**src/rtl/aap_pipe_pkg.sv**
```systemverilog
// Shared types and constants for the 16/32-bit fetch-to-decode pipe.
package aap_pipe_pkg;

    typedef enum logic {
        S_FIRST  = 1'b0,
        S_SECOND = 1'b1
    } seq_state_t;

    localparam int LONG_BIT     = 15;
    localparam int HALF_WIDTH   = 16;
    localparam int INSTR_WIDTH  = 32;
    localparam int DEF_PC_WIDTH = 24;

    typedef struct packed {
        logic [INSTR_WIDTH-1:0] instr;
        logic                   is_long;
    } dec_dat_t;

endpackage

```
**src/rtl/aap_fetch_sequencer.sv**
```systemverilog
// Assembles 16-bit fetch halfwords into whole 16/32-bit instructions for the decoder.
// Latency: 1 cycle from the final halfword accepted to dec_valid.
// Backpressure: fetch_ready drops while a flush is requested or the output is held by dec_ready.
module aap_fetch_sequencer
    import aap_pipe_pkg::*;
#(
    parameter int                  PC_WIDTH  = DEF_PC_WIDTH,
    parameter logic [PC_WIDTH-1:0] RESET_PC  = '0,
    parameter int                  CNT_WIDTH = 16
) (
    input  logic                   clock,
    input  logic                   reset,
    input  logic                   fetch_valid,
    input  logic [HALF_WIDTH-1:0]  fetch_word,
    output logic                   fetch_ready,
    output logic                   dec_valid,
    output logic [INSTR_WIDTH-1:0] dec_instr,
    output logic                   dec_long,
    output logic [PC_WIDTH-1:0]    dec_pc,
    input  logic                   dec_ready,
    input  logic                   flush_valid,
    input  logic [PC_WIDTH-1:0]    flush_pc,
    output logic [CNT_WIDTH-1:0]   issued_count
);

    seq_state_t            r_state;
    seq_state_t            w_state_nxt;
    logic [PC_WIDTH-1:0]   r_pc;
    logic [PC_WIDTH-1:0]   r_start_pc;
    logic [HALF_WIDTH-1:0] r_low_half;
    logic                  r_dec_vld;
    dec_dat_t              r_dec_dat;
    logic [PC_WIDTH-1:0]   r_dec_pc;
    logic [CNT_WIDTH-1:0]  r_issued;

    logic                  w_fetch_xfer;
    logic                  w_dec_xfer;
    logic                  w_load;
    dec_dat_t              w_load_dat;
    logic [PC_WIDTH-1:0]   w_load_pc;

    assign fetch_ready  = !flush_valid && (!r_dec_vld || dec_ready);
    assign w_fetch_xfer = fetch_valid && fetch_ready;
    assign w_dec_xfer   = r_dec_vld && dec_ready;

    always_comb begin
        w_state_nxt = r_state;
        w_load      = 1'b0;
        w_load_dat  = r_dec_dat;
        w_load_pc   = r_dec_pc;
        if (w_fetch_xfer) begin
            if (r_state == S_FIRST) begin
                if (!fetch_word[LONG_BIT]) begin
                    w_load     = 1'b1;
                    w_load_dat = '{instr:   {{(INSTR_WIDTH-HALF_WIDTH){1'b0}}, fetch_word},
                                   is_long: 1'b0};
                    w_load_pc  = r_pc;
                end else begin
                    w_state_nxt = S_SECOND;
                end
            end else begin
                // The high half is taken as-is; its bit 15 carries no meaning.
                w_load      = 1'b1;
                w_load_dat  = '{instr: {fetch_word, r_low_half}, is_long: 1'b1};
                w_load_pc   = r_start_pc;
                w_state_nxt = S_FIRST;
            end
        end
        if (flush_valid) begin
            w_state_nxt = S_FIRST;
        end
    end

    always_ff @(posedge clock or negedge reset) begin
        if (!reset) begin
            r_state    <= S_FIRST;
            r_pc       <= RESET_PC;
            r_start_pc <= RESET_PC;
            r_low_half <= '0;
        end else begin
            r_state <= w_state_nxt;
            if (flush_valid) begin
                r_pc <= flush_pc;
            end else if (w_fetch_xfer) begin
                r_pc <= r_pc + 1'b1;
                if (r_state == S_FIRST && fetch_word[LONG_BIT]) begin
                    r_low_half <= fetch_word;
                    r_start_pc <= r_pc;
                end
            end
        end
    end

    // A consume and a new load may coincide; the load wins so there is no bubble.
    always_ff @(posedge clock or negedge reset) begin
        if (!reset) begin
            r_dec_vld <= 1'b0;
            r_dec_dat <= '0;
            r_dec_pc  <= RESET_PC;
        end else if (flush_valid) begin
            r_dec_vld <= 1'b0;
        end else if (w_load) begin
            r_dec_vld <= 1'b1;
            r_dec_dat <= w_load_dat;
            r_dec_pc  <= w_load_pc;
        end else if (w_dec_xfer) begin
            r_dec_vld <= 1'b0;
        end
    end

    always_ff @(posedge clock or negedge reset) begin
        if (!reset) begin
            r_issued <= '0;
        end else if (w_dec_xfer) begin
            r_issued <= r_issued + 1'b1;
        end
    end

    assign dec_valid    = r_dec_vld;
    assign dec_instr    = r_dec_dat.instr;
    assign dec_long     = r_dec_dat.is_long;
    assign dec_pc       = r_dec_pc;
    assign issued_count = r_issued;

endmodule

```
**config.mk**
```make
export PLATFORM = asap7
export DESIGN_NAME = aap_fetch_sequencer
export DESIGN_NICKNAME = d
export VERILOG_FILES = /design/src/rtl/aap_pipe_pkg.sv /design/src/rtl/aap_fetch_sequencer.sv
export SDC_FILE = /design/constraint.sdc
export NUM_CORES = 1
export LEC_CHECK = 0
export ABC_AREA = 1
export ABC_CLOCK_PERIOD_IN_PS = 540
export CAP_MARGIN = 20
export CORE_ASPECT_RATIO = 0.8
export CORE_MARGIN = 1
export CORE_UTILIZATION = 55
export CORNER = TC
export CTS_BUF_LIST = BUFx8_ASAP7_75t_R
export DETAILED_ROUTE_END_ITERATION = 12
export DONT_BUFFER_PORTS = 1
export GPL_TIMING_DRIVEN = 0
export PLACE_DENSITY = 0.73
export SYNTH_ARGS = -nofsm -noshare
export SYNTH_HDL_FRONTEND = slang
export SYNTH_SLANG_ARGS = --single-unit
```
**constraint.sdc**
```tcl
# times in ps, capacitances in fF
create_clock -name clock -period 540 [get_ports clock]
set_clock_uncertainty 5 [all_clocks]
set_input_delay 27 -clock clock [delete_from_list [all_inputs] [get_ports clock]]
set_output_delay 27 -clock clock [all_outputs]
set_load 2 [all_outputs]
```
* Word-level counts from Yosys, hierarchy flattened
Index checks and enable logic that the tools add are counted.
Word-level totals: flip-flop bits (word level) 139, output and inout bits 75
Operators by class: $add $sub $neg 2, eq/ne operators 1, muxes and demuxes 16, bitwise operators 2, reductions and logical operators 11
Operators with widths (count):
- $mux 24 | 4
- $mux 33 | 2
- $add 24x1->24 const B | 1
- $add 16x1->16 const B | 1
- $mux 1 | 10
- $logic_and 1x1->1 | 4
- $reduce_and 4->1 | 1
- $reduce_and 3->1 | 1
- $reduce_bool 3->1 | 1
- $logic_not 1->1 | 2
- $ne 2x1->1 const B | 1
- $not 1->1 | 2
- $reduce_bool 2->1 | 1
- $logic_or 1x1->1 | 1

* Longest topological paths before layout
Gate-level depths: netlist of run 1.
word-level depth 7, gate-level depth with buffers 8

* Worst setup path before layout of run 1
Ideal clock, no wire load.
path type flip-flop to flip-flop, start reg r_pc[1], end reg r_pc[14], library setup time 28.5 ps, data arrival time 228.5 ps, required time 506.5 ps, setup slack 278.1 ps, stages on the path, launching flop included 7, clock period less this slack 261.9 ps, cell sequence DFFASRHQNx1 -> NOR2x1 -> NAND2x1 -> NOR2x1 -> NAND3x1 -> XOR2x2 -> OAI21x1
On the way: longest elaborated chain between the ends 3
Ends and longest elaborated chain:
- start, declared | RTL line aap_fetch_sequencer.sv:28 | logic [PC_WIDTH-1:0] r_pc;
- start signal, assigned | RTL line aap_fetch_sequencer.sv:83 | r_pc <= flush_pc;
- start signal, assigned | RTL line aap_fetch_sequencer.sv:85 | r_pc <= r_pc + 1'b1;
- $add 24x1->24 | RTL line aap_fetch_sequencer.sv:85
- $mux 24 | RTL line aap_fetch_sequencer.sv:84 | end else if (w_fetch_xfer) begin
- $mux 24 | RTL line aap_fetch_sequencer.sv:82 | if (flush_valid) begin
Every way passes these cells. The select of a mux whose other input is x is not followed. A chain may end at the register's enable or synchronous reset.

* Worst setup path after layout of run 1
start reg r_dec_vld, in the netlist dec_valid, end reg r_pc[5]
On the way: longest elaborated chain between the ends 5
Ends and longest elaborated chain:
- start, declared | RTL line aap_fetch_sequencer.sv:31 | logic r_dec_vld;
- start signal, assigned | RTL line aap_fetch_sequencer.sv:97 | r_dec_vld <= 1'b0;
- start signal, assigned | RTL line aap_fetch_sequencer.sv:101 | r_dec_vld <= 1'b0;
- start signal, assigned | RTL line aap_fetch_sequencer.sv:103 | r_dec_vld <= 1'b1;
- $logic_not 1->1 | RTL line aap_fetch_sequencer.sv:42 | assign fetch_ready = !flush_valid && (!r_dec_vld || dec_ready);
- $logic_or 1x1->1 | RTL line aap_fetch_sequencer.sv:42
- $logic_and 1x1->1 | RTL line aap_fetch_sequencer.sv:42
- via fetch_ready | RTL line aap_fetch_sequencer.sv:15 | output logic fetch_ready,
- $logic_and 1x1->1 | RTL line aap_fetch_sequencer.sv:43 | assign w_fetch_xfer = fetch_valid && fetch_ready;
- $reduce_bool 2->1 (no source line)
The timed path passes the listed nets, and every way through them passes these cells.

==> results of run 1 <==
==> per-layer routing <==
metal	wire, um	share of wire [%]	GRT usage (%)	vias up
M4	297	13	3.67	82
M5	74	3.2	2.60	0
M6	0	0	0	0
M7	0	0	0	-
M2	802	35	26.4	4201
M1	-	-	-	2797
M3	1110	48	22.1	576
==> power by group through the flow <==
stage	logic, uW	registers, uW	clock network [uW]
4_1_cts	261	392	258
2_1_floorplan	206	390	0
6_report	263	392	256
3_3_place_gp	224	395	0
5_1_grt	277	396	267
3_5_place_dp	227	397	0
==> placed cells by master (no fill, tap or decap) <==
cell type      n
NOR2x1       153
BUFx2        152
DFFASRHQNx1  139
TIEHIx1      139
AO21x1       132
INVx1        106
NAND2x1       32
OAI21x1       25
BUFx8         22
AOI22x1       21
XOR2x2        20
AND2x2        15
BUFx3          9
INVx2          8
AO22x2         8
AO22x1         8
AND3x1         8
NAND3x1        7
AOI21x1        6
NOR2x2         5
BUFx6f         4
NOR3x1         3
AND4x1         2
AND2x4         2
BUFx12f        2
OA21x2         2
OR3x1          2
INVx4          2
INVx3          2
INVx6          2
NAND2x2        1
OR4x1          1
OR2x2          1
OA22x2         1
AO32x1         1
==> worst min-delay path, delay by kind of cell <==
| kind | cells | cell delay [ps] |
|---|---|---|
| buf+inv | 3 | 78 |
==> through the flow <==
stage	power (uW)	hold slack (ps)
final	911	-2.28
after global routing	939	0.0750
after CTS	911	0.108
after detailed placement	624	3.10
after global placement	619	3.70
after floorplan	596	0.837
==> kinds of logic (layout without fill, tap and decap cells) <==
group	Yosys count	count (layout)	synth area share, %
other	1	139	0.0411
buffers and inverters	143	309	7.61
and+or+nand+nor	232	232	20.2
DFF	139	139	49.5
xor gates and xnor gates	20	20	3.01
AOI/OAI and AO/OA	204	204	19.6
==> final timing paths <==
| kind | start | to | cells after the start |
|---|---|---|---|
| worst min-delay path | reset | r_pc[6] | 3 |
| min in group clock | fetch_word[0] | dec_instr[16] | 3 |
| worst max-delay path | dec_valid | r_pc[5] | 10 |
| worst min register to register | r_low_half[15] | r_low_half[15] | 2 |
| worst max register to register | dec_valid | r_pc[5] | 10 |
| max in group asynchronous | reset | issued_count[13] | 3 |
==> registers in the layout, summed over array words and instances, names as in the netlist <==
register / flops
r_pc: 24
r_state: 1
r_low_half: 16
dec_valid: 1
dec_long: 1
issued_count: 16
dec_instr: 32
dec_pc: 24
r_start_pc: 24
==> cell type report <==
cell class	instances	area, um2
fill	949	58.8
sequential	139	52.7
multi-input combinational	456	45.7
timing repair buffer	134	9.87
tie	139	6.08
inverter	109	4.83
clock buffer	21	3.67
buffer	34	3.28
tap	90	2.62
clock inverter	11	0.831
==> impl_metrics.yaml, run 1 <==
pwr:
  p_clk_share_pct: 28.1
  power.density_mw_per_mm2: 7030
  net-switching-power_uw: 315
  power_frac_comb_pct: 28.9
  sequentialPowerShare_pct: 43.0
  irDropWorstVdd_mv: 3.25
  sw_frac_of_total_pct: 34.6
  leakage_uw: 0.0831
  intPower_uw: 595
clock_network:
  cts_tree: "done"
  clock_latency_ps: 64
  cts-root-buf: "BUFx8"
  hold_buffers: 128
  cts_setup_buffers: 0
  cts.path.max_buffers: 2
  cts_made_buffers: 17
  clock_sinks: 139
  h-tree-depth: 4
  path_clk_slew_ps: 16
worst_setup_path:
  slowest_delay_ps: 73
  path_cells: "NOR2x2 -> NOR2x2 -> NAND2x2 -> BUFx6f -> AND2x4 -> BUFx12f -> AOI22x1 -> BUFx2 -> OAI21x1 -> BUFx2"
  critPathKind: "reg2reg"
  r2r_setup_slack_ps: 221
  crit_family: "buffers and inverters"
  cp.buffers_inverters: 4
  critPathMaxFanout: 10
  worst_ep_arrival_time_ps: 358
  slowest_stage: "DFFASRHQNx1"
  critPathLaunchType: "register"
  cp.required_ps: 579
  end_kind: "register"
layout:
  num-nets-final: 1075
  antennaDiodeCount: 0
  areaGrowthSynthToFinish_pct: 21.6
  drive_gt1_share_pct: 24.7
  utilization_pct: 68.8
  final_area_um2: 130
  instances_no_fill: 1133
timing:
  rsz0062_at_grt: "no"
  tns_ps: 0
  hold_viol_final: 6
  fin_crit_sh_pct: 59.0
  hold_ws_ps: -2.28
  slew_violations: 0
  period_minus_slack_ps: 319
  setup_violations: 0
  layout_setup_ws_ps: 221
  max_freq_ghz: 3.14
  maxSlewHeadroom_pct: 13.9
  tightestPinTransition_ps: 276
floorplanning:
  die_y_um: 14.4
  start_util_pct: 56.6
  rows: 45
  fp.dieArea_um2: 254
  io_pins: 120
  die_x_um: 17.6
  core_um2: 188
synth:
  netlist.top_cell.by_area: "DFFASRHQNx1"
  netlist_area_um2: 106
  ys_seq_area_share_pct: 49.5
  ys.flop_type: "DFFASRHQNx1"
  ys_ff_latch: 139
  synthTopCellsByArea: "DFFASRHQNx1, NOR2x1, AO21x1, INVx1, XOR2x2"
  synth_cell_types: 31
  yosys-top-cells-count: "NOR2x1, DFFASRHQNx1, AO21x1, INVx1, NAND2x1"
  yosysTopAreaCellShare_pct: 49.5
  yosysWarnings: 1
  async_reset_ff_share_pct: 100
  syn_inst: 739
  syn_avg_cell_area_um2: 0.144
  synth_most_common_cell: "NOR2x1"
global_route:
  grt_max_degree: 140
  grt_pass1_vias: 7278
  gr-total-overflow: 0
  grt_usage_pct: 11.2
  grt_pass1_wl_um: 3650
routing:
  drtAntennaViolNets: 0
  wire_per_inst_um: 2.01
  drc: 0
  vias: 7656
  routed_wl_um: 2280
  vias_per_cell: 6.76
  first_iter_violations: 139
  drtPass1Iterations: 3
job:
  drv_cap: 0
place:
  dpl_worst_slack_ps: 256
  placed_cell_area_um2: 115
  placed_cells: 967
  dp_hpwl_um: 1570
  port_buffers: 0
  gp_congestion: 0.559
hold_path:
  min_path_type: "in2async"
run_status:
  violations: "negative hold slack"
  status: "complete, but fails checks"
Power figures use the tool's default switching activity.
==> run 2, diff against run 1 <==
--- a/config.mk
+++ b/config.mk
@@ -6,7 +6,7 @@
 export NUM_CORES = 1
 export LEC_CHECK = 0
 export ABC_AREA = 1
-export ABC_CLOCK_PERIOD_IN_PS = 540
+export ABC_CLOCK_PERIOD_IN_PS = 330
 export CAP_MARGIN = 20
 export CORE_ASPECT_RATIO = 0.8
 export CORE_MARGIN = 1
==> constraint.sdc (replaced) <==
# times in ps, capacitances in fF
create_clock -name clock -period 330 [get_ports clock]
set_clock_uncertainty 5 [all_clocks]
set_input_delay 16.5 -clock clock [delete_from_list [all_inputs] [get_ports clock]]
set_output_delay 16.5 -clock clock [all_outputs]
set_load 2 [all_outputs]
==> impl_metrics.yaml, run 2 (synthesis results as in run 1) <==
run_status:
  status: "finished, final reports clean"
routing:
  m4_wirelength_um: 309
  routed_wl_um: 2290
  vias: 7822
  drc: 0
  wire_per_inst_um: 1.98
  vias_per_cell: 6.75
  first_iter_violations: 134
  wl_m2_um: 800
  drtAntennaViolNets: 0
  drtPass1Iterations: 4
  dr_wl_m3_um: 1100
global_route:
  gr-total-overflow: 0
  grt_max_degree: 93
  grt_pass1_wl_um: 3710
  grt_usage_pct: 11.3
  grt_pass1_vias: 7472
layout:
  drive_gt1_share_pct: 26.6
  layout_commonest_cell: "BUFx2"
  layout_common_cells: "BUFx2, NOR2x1, DFFASRHQNx1, TIEHIx1, AO21x1"
  num-nets-final: 1101
  largest_reg_flops: 32
  antennaDiodeCount: 0
  final_area_um2: 131
  areaGrowthSynthToFinish_pct: 23.4
clock_network:
  hold_buffers: 159
  cts_made_buffers: 17
  cts_tree: "done"
  clock_sinks: 139
  cts_setup_buffers: 0
  path_clk_slew_ps: 16
  clock_latency_ps: 63
  cts-root-buf: "BUFx8"
  h-tree-depth: 4
  cts.path.max_buffers: 2
worst_setup_path:
  critPathMaxFanout: 10
  slowest_stage: "DFFASRHQNx1"
  critPathLaunchType: "register"
  critPathKind: "reg2reg"
  slowest_delay_ps: 73
  cp.required_ps: 369
  end_kind: "register"
  worst_ep_arrival_time_ps: 359
  path_cells: "NOR2x2 -> NOR2x2 -> NAND2x2 -> BUFx6f -> AND2x4 -> BUFx12f -> AOI22x1 -> BUFx2 -> OAI21x1 -> BUFx2"
floorplanning:
  core_um2: 188
  die_x_um: 17.6
  die_y_um: 14.4
  start_util_pct: 56.6
  rows: 45
  io_pins: 120
  fp.dieArea_um2: 254
place:
  placed_cell_area_um2: 115
  gp_congestion: 0.559
  dp_hpwl_um: 1570
  port_buffers: 0
timing:
  max_freq_ghz: 3.13
  maxSlewHeadroom_pct: 16.6
  rsz0062_at_grt: "no"
  hold_viol_final: 0
  fin_crit_sh_pct: 96.7
  setup_violations: 0
  slew_violations: 0
  tightestPinTransition_ps: 267
  period_minus_slack_ps: 319
  tns_ps: 0
pwr:
  irDropWorstVdd_mv: 5.30
  leakage_uw: 0.0849
  power.density_mw_per_mm2: 11400
hold_path:
  min_path_type: "in2reg"
job:
  drv_cap: 0
## run 2: changes by cell type in the layout (fill, tap and decap cells not counted)
cell,before,now
BUFx2,152,178
## run 2: final timing paths
kind	from	depth (start not counted)	slack (ps)	end
worst min-delay path	flush_pc[23]	5	3	r_pc[23]
worst max-delay path	dec_valid	10	11	r_pc[5]
worst max register to register	dec_valid	10	11	r_pc[5]
min in group asynchronous	reset	4	8	r_pc[8]
max in group asynchronous	reset	5	164	r_start_pc[21]
worst min register to register	r_low_half[15]	2	62	r_low_half[15]
## run 2: layout make-up
class	instances	area, um2
plain buffers	34	3.28
clock buffers	21	3.67
clock inverters	11	0.831
fillers	950	56.9
inverters	109	4.83
multi-input cells	456	45.7
flip-flops and latches	139	52.7
well taps	90	2.62
tie cells	139	6.08
repair buffers	160	11.8
## run 2: worst max-delay path, delay by kind of cell (launching register included)
kind                   cells  cell delay (ps)
flip-flops                 1               73
AND/OR/NAND/NOR            4               98
AO/OA/AOI/OAI              2               18
buffers and inverters      4              101
## run 2: metal layers
layer	vias up	global-route usage (%)	share of wire [%]
M1	2849	-	-
M2	4285	26.9	35
M3	605	22.3	48
M4	81	3.69	13
M5	2	2.66	3.3
M6	0	0	0.044
M7	-	0	0
## run 2: report_power, final
part	internal [uW]	total [uW]	switching (uW)
sequential	551	641	90.7
clock	227	418	191
combinational	201	435	235
## run 2: stage by stage
stage	power, uW	instances	hold WS (ps)	util, %	setup slack [ps]
finish	1500	1159	2.55	69.8	10.8
global route	1540	1159	0.598	69.8	3.27
CTS	1500	1158	0.208	69.8	14.6
detailed placement	1020	967	-7.40	61.2	45.8
global placement	1010	967	-6.80	61.2	49.1
floorplan	976	877	-9.66	-	68.1
==> run 3, diff against run 2 <==
--- a/config.mk
+++ b/config.mk
@@ -5,7 +5,7 @@
 export SDC_FILE = /design/constraint.sdc
 export NUM_CORES = 1
 export LEC_CHECK = 0
-export ABC_AREA = 1
+export ABC_AREA = 0
 export ABC_CLOCK_PERIOD_IN_PS = 330
 export CAP_MARGIN = 20
 export CORE_ASPECT_RATIO = 0.8
==> impl_metrics.yaml, run 3 <==
worst_setup_path:
  critPathMaxFanout: 6
  critPathKind: "reg2reg"
  worst_ep_arrival_time_ps: 376
  reg2reg_to: "r_pc[22]"
  end_kind: "register"
  r2r_setup_slack_ps: 3
  cp.required_ps: 379
  reg2reg_from: "r_pc[9]"
  critPathLaunchType: "register"
  reg2reg_depth: 5
layout:
  drive_gt1_share_pct: 31.7
  areaGrowthSynthToFinish_pct: 24.1
  fillers: 876
  layout_common_cells: "BUFx2, DFFASRHQNx1, TIEHIx1"
  antennaDiodeCount: 0
  seqCellArea_um2: 52.7
  multiInputGateArea_um2: 37.2
  largest_reg_flops: 32
  layout_commonest_cell: "BUFx2"
  num-nets-final: 1000
floorplanning:
  core_um2: 172
  rows: 43
  die_y_um: 13.9
  io_pins: 120
  start_util_pct: 56.8
  die_x_um: 16.9
  fp.dieArea_um2: 236
global_route:
  gr-total-overflow: 0
  grt_usage_pct: 11.5
  grt_pass1_vias: 6943
  grt_max_degree: 114
  grt_pass1_wl_um: 3460
hold_path:
  whs_endpoint: "r_pc[10]"
  min_path_type: "in2reg"
  hold_depth: 4
  holdCritStartpoint: "flush_pc[10]"
job:
  drv_cap: 0
timing:
  setup_violations: 0
  tightestPinTransition_ps: 147
  slew_violations: 0
  period_minus_slack_ps: 327
  hold_ws_ps: 3.89
  maxSlewHeadroom_pct: 54.0
  max_freq_ghz: 3.06
  fin_crit_sh_pct: 99.0
  hold_viol_final: 0
  tns_ps: 0
  rsz0062_at_grt: "no"
pwr:
  intPower_uw: 945
  power.density_mw_per_mm2: 11500
  leakage_uw: 0.0790
  irDropWorstVdd_mv: 5.24
  sequentialPowerShare_pct: 45.3
  net-switching-power_uw: 446
  power_uw: 1390
  sw_frac_of_total_pct: 32.1
  p_clk_share_pct: 29.0
  power_frac_comb_pct: 25.8
synth:
  ys.flop_type: "DFFASRHQNx1"
  netlist.top_cell.by_area: "DFFASRHQNx1"
  yosysWarnings: 1
  ys_ff_latch: 139
  synth_most_common_cell: "DFFASRHQNx1"
  synthTopCellsByArea: "DFFASRHQNx1, AO21x1, NAND2x1, INVx1, OA211x2"
  yosysTopAreaCellShare_pct: 53.8
  netlist_area_um2: 97.9
  ys_seq_area_share_pct: 53.8
  synth_comb_area_leader: "compound AO/OA/AOI/OAI gates"
  syn_avg_cell_area_um2: 0.148
  yosys-top-cells-count: "DFFASRHQNx1, INVx1, AO21x1, NAND2x1, OA211x2"
  synth-simple-area-share_pct: 14.8
  async_reset_ff_share_pct: 100
  synth_compound_area_share_pct: 21.2
  synthAdderAreaFrac_pct: 0
  syn_inst: 659
  synth_xor_area_share_pct: 2.00
  synth_cell_types: 29
routing:
  vias: 7489
  routed_wl_um: 2200
  vias_per_cell: 7.11
  wire_per_inst_um: 2.08
  drtAntennaViolNets: 0
  drtPass1Iterations: 4
  drc: 0
  first_iter_violations: 249
clock_network:
  path_clk_slew_ps: 16
  cts_made_buffers: 17
  cts_tree: "done"
  cts-root-buf: "BUFx8"
  h-tree-depth: 4
  clock_sinks: 139
  clock_latency_ps: 62
  cts.path.max_buffers: 2
run_status:
  status: "finished, final reports clean"
place:
  dp_hpwl_um: 1500
  port_buffers: 0
  gp_congestion: 0.550
-- run 3: layout make-up --
class	instances	area share [%]
Multi-Input combinational cell	368	30.7
Inverter	110	3.96
Tie cell	139	5.01
Clock buffer	21	3.03
Timing Repair Buffer	139	8.79
Buffer	41	2.55
Tap cell	86	2.07
Clock inverter	11	0.540
Sequential cell	139	43.4
-- run 3: power by group through the flow --
stage / sequential (uW) / clock, uW / combinational (uW)
floorplan: 631 / 0 / 267
global placement: 637 / 0 / 294
detailed placement: 640 / 0 / 298
CTS: 630 / 408 / 353
global route: 636 / 422 / 377
finish: 630 / 403 / 359
-- run 3: how the worst max path moves through the flow --
| stage | from | end | slack, ps | cells after the start |
|---|---|---|---|---|
| 6_report | r_pc[9] | r_pc[22] | 3 | 5 |
| 2_1_floorplan | r_pc[0] | r_pc[22] | 12 | 6 |
| 3_5_place_dp | r_pc[0] | r_pc[22] | -2 | 6 |
| 3_3_place_gp | r_pc[0] | r_pc[22] | -0.7 | 6 |
| 5_1_grt | r_pc[3] | r_pc[11] | 1 | 6 |
| 4_1_cts | r_pc[8] | r_pc[22] | 4 | 5 |
-- run 3: stage by stage --
| stage | util, % | std cells | cell area, um2 | setup WS [ps] |
|---|---|---|---|---|
| after floorplan | - | 797 | 104 | 11.8 |
| after CTS | 69.9 | 1047 | 120 | 4.38 |
| after detailed placement | 61.7 | 883 | 106 | -2.16 |
| final | 70.4 | 1054 | 121 | 3.32 |
| after global placement | 61.7 | 883 | 106 | -0.700 |
| after global routing | 70.4 | 1054 | 121 | 1.46 |
-- run 3: routing by layer --
layer / up-vias / wire [um] / global-route usage [%]
M7: - / 0 / 0
M1: 2678 / - / -
M2: 4054 / 732 / 27.3
M4: 88 / 332 / 4.67
M3: 669 / 1050 / 21.9
M6: 0 / 0 / 0
M5: 0 / 82 / 3.09
-- run 3: timing repair --
item / 4_1_cts / 5_1_grt
hold buffers: 130 / 3
endpoints found under the hold margin: 212 / 19
setup endpoints to repair: 1 / 14
setup buffers: 2 / 3
pin swaps: 0 / 0
-- run 3: kinds of logic after synthesis --
| group | count (synthesis) |
|---|---|
| flops | 139 |
| other cells | 1 |
| xor+xnor | 12 |
| simple gates | 159 |
| buf+inv | 151 |
| compound gates | 197 |
-- run 3: worst max-delay path, stage by stage (launching register included) --
cell,delay (ps)
DFFASRHQNx1,78
OR4x1,49
OR4x2,58
OR4x1,55
OA211x2,37
AO221x2,36
